**src/rtl/game_pkg.sv**
```systemverilog
// Shared definitions for the game core: state and command encodings,
// datapath widths and the saturating score adder.
package game_pkg;

  localparam int unsigned TIMER_W = 7;
  localparam int unsigned SCORE_W = 10;
  localparam int unsigned STAGE_W = 2;
  localparam int unsigned LIVES_W = 2;

  typedef enum logic [2:0] {
    ST_READY       = 3'b001,
    ST_PLAYING     = 3'b010,
    ST_GAME_OVER   = 3'b011,
    ST_STAGE_CLEAR = 3'b100,
    ST_GAME_CLEAR  = 3'b101
  } game_state_e;

  typedef enum logic [3:0] {
    CMD_SCORE_INC    = 4'b0001,
    CMD_LIFE_DEC     = 4'b0010,
    CMD_TIMER_RESUME = 4'b0101,
    CMD_TO_READY     = 4'b1000,
    CMD_TO_PLAY      = 4'b1010,
    CMD_STAGE_CLEAR  = 4'b1100,
    CMD_GAME_OVER    = 4'b1101,
    CMD_GAME_CLEAR   = 4'b1110,
    CMD_RESET        = 4'b1111
  } cmd_e;

  // Score gains stage+1 points, clamped at smax.
  function automatic logic [SCORE_W-1:0] score_add(
    input logic [SCORE_W-1:0] s,
    input logic [STAGE_W-1:0] stg,
    input logic [SCORE_W-1:0] smax
  );
    logic [SCORE_W:0] sum;
    sum = {1'b0, s} + (SCORE_W+1)'(stg) + (SCORE_W+1)'(1);
    return (sum > {1'b0, smax}) ? smax : sum[SCORE_W-1:0];
  endfunction

endpackage

```
**src/rtl/sec_prescaler.sv**
```systemverilog
// One-second prescaler: counts clock cycles while enabled and flags the
// last cycle of each CLK_HZ-cycle period.
//   clk   - clock
//   rst_n - asynchronous active-low reset
//   clr   - restart the period from zero (wins over en)
//   en    - count enable
//   tick  - high during the final cycle of a period (combinational)
module sec_prescaler #(
  parameter int unsigned CLK_HZ = 1000000
) (
  input  logic clk,
  input  logic rst_n,
  input  logic clr,
  input  logic en,
  output logic tick
);

  localparam int unsigned CW = (CLK_HZ > 1) ? $clog2(CLK_HZ) : 1;
  localparam logic [CW-1:0] LAST = CW'(CLK_HZ - 1);

  logic [CW-1:0] cnt;

  assign tick = en && (cnt == LAST);

  always_ff @(posedge clk or negedge rst_n) begin
    if (!rst_n) begin
      cnt <= '0;
    end else if (clr) begin
      cnt <= '0;
    end else if (en) begin
      cnt <= (cnt == LAST) ? '0 : cnt + CW'(1);
    end
  end

endmodule

```
**src/rtl/game_state_core.sv**
```systemverilog
// Game state core: executes commands from the game FSM (4-bit flag qualified
// by a rising edge on trig) and owns state, stage, lives, score, high score
// and the seconds timer.
//   clk_1mhz           - system clock
//   rst_n              - asynchronous active-low reset
//   flag, trig         - command code and its strobe
//   done               - one-cycle pulse after a legal command executes
//   sec_posedge        - one-cycle pulse on each timer decrement
//   timer_running      - timer counting
//   timer              - seconds remaining
//   state              - game state encoding
//   stage, lives       - stage index and remaining lives
//   score, high_score  - current and best score
//   high_score_updated - last game end set a new high score
module game_state_core
  import game_pkg::*;
#(
  parameter int unsigned CLK_HZ      = 1000000,
  parameter int unsigned READY_SECS  = 3,
  parameter int unsigned STAGE_SECS  = 30,
  parameter int unsigned START_LIVES = 3,
  parameter int unsigned SCORE_MAX   = 999
) (
  input  logic               clk_1mhz,
  input  logic               rst_n,
  input  logic [3:0]         flag,
  input  logic               trig,
  output logic               done,
  output logic               sec_posedge,
  output logic               timer_running,
  output logic [TIMER_W-1:0] timer,
  output logic [2:0]         state,
  output logic [STAGE_W-1:0] stage,
  output logic [LIVES_W-1:0] lives,
  output logic [SCORE_W-1:0] score,
  output logic [SCORE_W-1:0] high_score,
  output logic               high_score_updated
);

  game_state_e state_q;
  logic        trig_d;
  logic        tick;
  logic        cmd_edge;
  logic        cmd_legal;
  logic        timer_ctl;
  logic        cmd_exec;
  logic        presc_clr;

  assign state = state_q;

  // Legality depends on the current state; timer_ctl marks commands that
  // load or stop the timer, which also restart the prescaler.
  always_comb begin
    cmd_edge  = trig && !trig_d;
    cmd_legal = 1'b0;
    timer_ctl = 1'b0;
    case (flag)
      CMD_TIMER_RESUME: begin
        cmd_legal = (state_q == ST_READY) && !timer_running;
        timer_ctl = 1'b1;
      end
      CMD_TO_PLAY: begin
        cmd_legal = (state_q == ST_READY);
        timer_ctl = 1'b1;
      end
      CMD_SCORE_INC: cmd_legal = (state_q == ST_PLAYING) && (lives != '0);
      CMD_LIFE_DEC:  cmd_legal = (state_q == ST_PLAYING);
      CMD_STAGE_CLEAR, CMD_GAME_CLEAR, CMD_GAME_OVER: begin
        cmd_legal = (state_q == ST_PLAYING);
        timer_ctl = 1'b1;
      end
      CMD_TO_READY: begin
        cmd_legal = (state_q == ST_STAGE_CLEAR);
        timer_ctl = 1'b1;
      end
      CMD_RESET: begin
        cmd_legal = 1'b1;
        timer_ctl = 1'b1;
      end
      default: ;
    endcase
    cmd_exec  = cmd_edge && cmd_legal;
    presc_clr = cmd_exec && timer_ctl;
  end

  sec_prescaler #(
    .CLK_HZ(CLK_HZ)
  ) u_sec_prescaler (
    .clk  (clk_1mhz),
    .rst_n(rst_n),
    .clr  (presc_clr),
    .en   (timer_running),
    .tick (tick)
  );

  always_ff @(posedge clk_1mhz or negedge rst_n) begin
    if (!rst_n) begin
      state_q            <= ST_READY;
      stage              <= '0;
      lives              <= LIVES_W'(START_LIVES);
      score              <= '0;
      high_score         <= '0;
      timer              <= TIMER_W'(READY_SECS);
      timer_running      <= 1'b0;
      done               <= 1'b0;
      sec_posedge        <= 1'b0;
      high_score_updated <= 1'b0;
      trig_d             <= 1'b0;
    end else begin
      trig_d      <= trig;
      done        <= cmd_exec;
      sec_posedge <= 1'b0;

      // A tick landing with a timer load/stop command is dropped; score and
      // life commands leave the tick alone.
      if (tick && !presc_clr) begin
        if (timer != '0) begin
          timer       <= timer - TIMER_W'(1);
          sec_posedge <= 1'b1;
        end else begin
          timer_running <= 1'b0;
        end
      end

      if (cmd_exec) begin
        case (flag)
          CMD_TIMER_RESUME: timer_running <= 1'b1;
          CMD_TO_PLAY: begin
            state_q       <= ST_PLAYING;
            timer         <= TIMER_W'(STAGE_SECS);
            timer_running <= 1'b1;
          end
          CMD_SCORE_INC: score <= score_add(score, stage, SCORE_W'(SCORE_MAX));
          CMD_LIFE_DEC:  lives <= (lives != '0) ? lives - LIVES_W'(1) : '0;
          CMD_STAGE_CLEAR: begin
            state_q       <= ST_STAGE_CLEAR;
            timer_running <= 1'b0;
          end
          CMD_GAME_CLEAR, CMD_GAME_OVER: begin
            state_q       <= (flag == CMD_GAME_CLEAR) ? ST_GAME_CLEAR : ST_GAME_OVER;
            timer_running <= 1'b0;
            if (score > high_score) begin
              high_score         <= score;
              high_score_updated <= 1'b1;
            end
          end
          CMD_TO_READY: begin
            stage         <= (stage != '1) ? stage + STAGE_W'(1) : stage;
            state_q       <= ST_READY;
            timer         <= TIMER_W'(READY_SECS);
            timer_running <= 1'b0;
          end
          CMD_RESET: begin
            state_q            <= ST_READY;
            stage              <= '0;
            lives              <= LIVES_W'(START_LIVES);
            score              <= '0;
            timer              <= TIMER_W'(READY_SECS);
            timer_running      <= 1'b0;
            high_score_updated <= 1'b0;
          end
          default: ;
        endcase
      end
    end
  end

endmodule
```
**config.mk**
```make
export PLATFORM = ihp-sg13g2
export DESIGN_NAME = game_state_core
export DESIGN_NICKNAME = d
export VERILOG_FILES = /design/src/rtl/game_pkg.sv /design/src/rtl/sec_prescaler.sv /design/src/rtl/game_state_core.sv
export SDC_FILE = /design/constraint.sdc
export NUM_CORES = 1
export LEC_CHECK = 0
export BUFFER_PORTS_ARGS = -buffer_cell sg13g2_buf_2
export CAP_MARGIN = 20
export CORE_MARGIN = 18
export CORE_UTILIZATION = 40
export DETAILED_ROUTE_END_ITERATION = 7
export PLACE_DENSITY = 0.7
export SETUP_SLACK_MARGIN = 0.3
export SYNTH_ARGS = -nofsm -noshare
export SYNTH_HDL_FRONTEND = slang
export SYNTH_SLANG_ARGS = --single-unit
```
**constraint.sdc**
```tcl
create_clock -name clk_1mhz -period 2 [get_ports clk_1mhz]
set_input_delay 0.5 -clock clk_1mhz [delete_from_list [all_inputs] [get_ports clk_1mhz]]
set_output_delay 0.5 -clock clk_1mhz [all_outputs]
set_load 0.01 [all_outputs]
```
Yosys cells after proc, flatten, opt, wreduce, memory -nomap -nowiden
Index checks and enable logic that the tools add are counted.

Bits of input ports: 7. Register bits after elaboration: 59. Word-level logic and storage cells: 91. Output and inout port bits: 38.

Add/subtract/negate cells: 6. Reductions and logical operators: 30. Mux-type cells: 25. Equal/unequal tests: 16. Order comparisons: 2.

Operators by type and width (count): $mux W20 (3); $eq A4 B4 Y1 const B (6); $mux W7 (3); $add A20 B1 Y20 const B (1); $eq A20 B20 Y1 const B (1); $pmux W10 S2 (1); $pmux W7 S2 (1); $pmux W3 S4 (1); $reduce_bool A2 Y1 (6); $add A10 B2 Y11 (1); $add A11 B1 Y11 const B (1); $gt A11 B10 Y1 const B (1); $gt A10 B10 Y1 (1); $mux W10 (1); $reduce_and A3 Y1 (3); $pmux W2 S2 (2); $logic_and A1 B1 Y1 (7); $mux W1 (7); $reduce_bool A7 Y1 (1); $reduce_or A7 Y1 (1); $sub A7 B1 Y7 const B (1); $ne A2 B2 Y1 const B (3); $pmux W1 S6 (1); $reduce_and A2 Y1 (3); 16 further kinds (22).

Longest topological paths before layout
Word-level depth: 10. Mapped depth: 10. Gate-level depth less buffers: 7.

Modules after synthesis
From an unflattened synthesis, not the netlist that was laid out.

Cell total of the unflattened synthesis: 392. Area, all modules: 6203.4 sq um.

Modules (own cells, without submodules): game_state_core (instances 1, cells an instance 281, sequential area each 1910.6 sq um, area an instance 4310.9 sq um); sec_prescaler (instances 1, cells an instance 111, sequential area each 979.8 sq um, area an instance 1892.4 sq um).

Least setup slack after synthesis
Ideal clock, no wire load.

Kind: input to register. Start: input flag[3]. End: register score[6]. Library setup time: 0.121 ns. Stages: 9. Data arrival time: 1.495 ns. Setup slack: 0.383 ns. Required time: 1.879 ns. Path buffers: 2. Cells stage by stage: buf_8 > and2_1 > o21ai_1 > a221oi_1 > o21ai_1 > buf_4 > nor3_1 > mux2_1 > nor2b_1.

Word-level cells in the longest chain between the ends: 5. Elaborated cells between the ends (all ways): 15. Those cells by class: eq/ne (9); mux (2); reduce/logical (4).

RTL lines: start: declaration (line game_state_core.sv:26) `input logic [3:0] flag,`; $eq A4 B4 Y1 or $eq A4 B2 Y1 (tied branches) (line game_state_core.sv:57) `case (flag)`; $reduce_or A4 Y1 (no source line); $pmux W1 S6 (line game_state_core.sv:57); $logic_and A1 B1 Y1 (line game_state_core.sv:82) `cmd_exec = cmd_edge && cmd_legal;`; $reduce_and A2 Y1 (no source line); end signal: assignment (line game_state_core.sv:133) `CMD_SCORE_INC: score <= score_add(score, stage, SCORE_W'(SCORE_MAX));`; end: declaration (line game_state_core.sv:35) `output logic [SCORE_W-1:0] score,`.

Parallel ways exist; a longest one is shown, timed or not. A chain may end at the register's enable or synchronous reset.

Worst setup path after layout
Ends and elaborated chain as after synthesis.

==> results.cfg <==
[pwr]
leakagePower_nw = 526
seqPwrFrac_pct = 58.3
p_comb_share_pct = 14.0
swShare_pct = 21.3
p_per_area_nw_per_um2 = 491
clock_power_share_pct = 27.7
power_w = 0.00343
p_switching_w = 0.000731
cell_internal_pwr_w = 0.00270
vdd_drop_max_uv = 3550

[critical_path]
end_kind = flop
cpPeakStageDelay_ns = 0.25
start_kind = input port
crit_path_top_delay_cell = or4_1
path_class = input port to flop
cpMostUsedCell = buf_2
worstPathMaxFanout = 8
path_cells = buf_2 -> nand2b_1 -> or4_1 -> a21oi_1 -> o21ai_1 -> buf_2 -> buf_2 -> nor3_1 -> mux2_1 -> nor2b_1
critPathArrivalTime_ns = 1.81
crit_required_ns = 2.21

[global_route]
grt_overflow = 0
grt.total_usage_pct = 6.41
grt_pass1_wl_um = 18700
grt_pass1_vias = 2962
grt_start_max_net_pins = 17
antenna_found_initial = 0

[route]
drt_iter0_drc = 215
wl_per_cell_um = 24.2
ant_nets = 0
first_pass_iters = 4
routed_via_density = 6.29
wl_um = 11400
drcViolationCount = 0
vias = 2969

[synthesis]
synth.distinct_cells = 32
synth_cells = 386
synth_comb_area_leader = simple AND/OR/NAND/NOR gates
synth_area_per_cell_um2 = 15.7
synth_compound_area_share_pct = 13.3
synth_area_um2 = 6050
ys_ff_latch = 59
yosys.area_share.simple_pct = 25.5
syn_nets = 393
synth_top_area_share_pct = 47.8
muxShareOfSynthArea_pct = 4.50
synth-seq-area-share_pct = 47.8
synth_xor_area_share_pct = 3.36
synth_area_leaders = dfrbpq_1 48%, o21ai_1 5.4%, nor2_1 4.7%
synth_warnings = 1
synth.largest_area_cell = dfrbpq_1

[placed_design]
routabilityCongestion = 0.485
dp_hpwl_um = 8700
place_area_um2 = 6520
port_buffers = 44

[floorplan]
start_util_pct = 40.8
nWellTaps = 0
io_pins = 45
die_x_um = 159
core_um2 = 14800
fp-row-count = 32
dieHeight_um = 159
die-area_um2 = 25300

[job]
max_cap_violations = 0

[status]
violations = max-fanout violations
status = finished, violations left

[cells_and_area]
final_nets = 476
syn2layout_area_growth_pct = 15.4
fin_util_pct = 47.1
final_common_cell = dfrbpq_1
final_cell_mix = 59 x dfrbpq_1, 52 x buf_2, 39 x nor2_1
final_area_um2 = 6980
drive_gt1_share_pct = 16.1
diodes = 0

[cts]
cts_sinks = 59
cts-htree-levels = 4
numCtsBuffers = 17
clk_pin_slew_worst_paths_ns = 0.03
clk_latency_ns = 0.33
cts_buffer_depth = 2
cts_root_buffer = buf_4
cts_tree = built

[timing]
finalCriticalPeriod_ns = 1.60
fmax_ghz = 0.626
maxSlewViolCount = 0
setup_tns_ns = 0
finalHoldViolations = 0
drv_fanout = 1
rsz0062_at_grt = false
final.period_utilization_pct = 79.9
clock_skew_ns = 0.00337
finalSetupViolations = 0
maxSlewHeadroom_pct = 88.4
worstMarginPinSlew_ns = 0.290

[hold_path]
hold_path_class = input port to flop
==> flip-flops by register name (all words and copies together) (netlist names), 2 cells and up <==
register	flops
high_score	10
lives	2
score	10
stage	2
state	3
timer	7
u_sec_prescaler.cnt	20
==> critical path, delay by kind of cell <==
family / cells / cell delay [ns]
compound gates: 2 / 0.16
buf+inv: 3 / 0.32
mux: 1 / 0.19
simple gates: 4 / 0.63
==> what timing repair did <==
action / 4_1_cts / 5_1_grt
endpoints found under the hold margin: 0 / 0
resized for setup: 0 / 2
endpoints found under the setup margin: 0 / 4
hold buffers: 0 / 0
setup buffers: 0 / 5
==> final cells by class <==
type	instances	area, µm²
Timing Repair Buffer	80	682
Clock buffer	17	392
Sequential cell	59	2890
Clock inverter	5	27.2
Inverter	30	165
Multi-Input combinational cell	281	2820
Fill cell	874	7830
==> per-stage QoR <==
stage / hold slack [ns] / worst slack [ns] / instances
floorplan: 0.281 / 0.383 / 386
global placement: 0.296 / 0.133 / 445
detailed placement: 0.291 / 0.0595 / 445
CTS: 0.250 / 0.396 / 467
global route: 0.235 / 0.308 / 472
finish: 0.264 / 0.402 / 472
==> path summary, 6_finish.rpt <==
path,slack [ns],to,cells after the start,start
max reg2reg,0.44,timer[5],8,u_sec_prescaler.cnt[4]
max,0.40,score[6],10,flag[3]
min reg2reg,0.31,lives[0],2,lives[0]
min in group asynchronous,0.39,trig_d,1,rst_n
max in group asynchronous,1.08,u_sec_prescaler.cnt[4],3,rst_n
min,0.26,trig_d,1,trig
==> cell families after synthesis <==
| group | after synthesis |
|---|---|
| muxes | 15 |
| AOI/OAI and AO/OA | 83 |
| and+or+nand+nor | 169 |
| DFF | 59 |
| buffers and inverters | 46 |
| xor gates and xnor gates | 14 |
==> power groups by stage <==
stage	registers (W)	logic, W	clock network [W]
final	0.00200	0.000481	0.000950
after global routing	0.00202	0.000543	0.00101
after CTS	0.00200	0.000486	0.000964
after detailed placement	0.00201	0.000481	0
after global placement	0.00200	0.000468	0
after floorplan	0.00199	0.000307	0
==> per-layer routing <==
metal / wire length (µm) / global-route usage (%) / part of all wire [%] / vias to the layer above
Metal1: - / - / - / 1558
Metal5: 0 / 0 / 0 / -
Metal4: 347 / 0.161 / 3.0 / 0
Metal3: 4900 / 9.82 / 43 / 77
Metal2: 6160 / 16.5 / 54 / 1334
==> synthesized netlist by cell type <==
master	number
a21o_1	2
a21oi_1	31
a221oi_1	5
a22oi_1	9
and2_1	6
and3_1	4
and4_1	4
buf_1	7
buf_2	4
buf_4	4
buf_8	1
dfrbpq_1	59
inv_1	29
inv_2	1
mux2_1	15
nand2_1	24
nand2b_1	15
nand3_1	23
nand3b_1	1
nand4_1	10
nor2_1	39
nor2_2	3
nor2b_1	9
nor3_1	16
nor4_1	4
nor4_2	2
o21ai_1	36
or2_1	3
or3_1	3
or4_1	3
xnor2_1	5
xor2_1	9
Note: power is estimated with default switching activity, not from simulation.
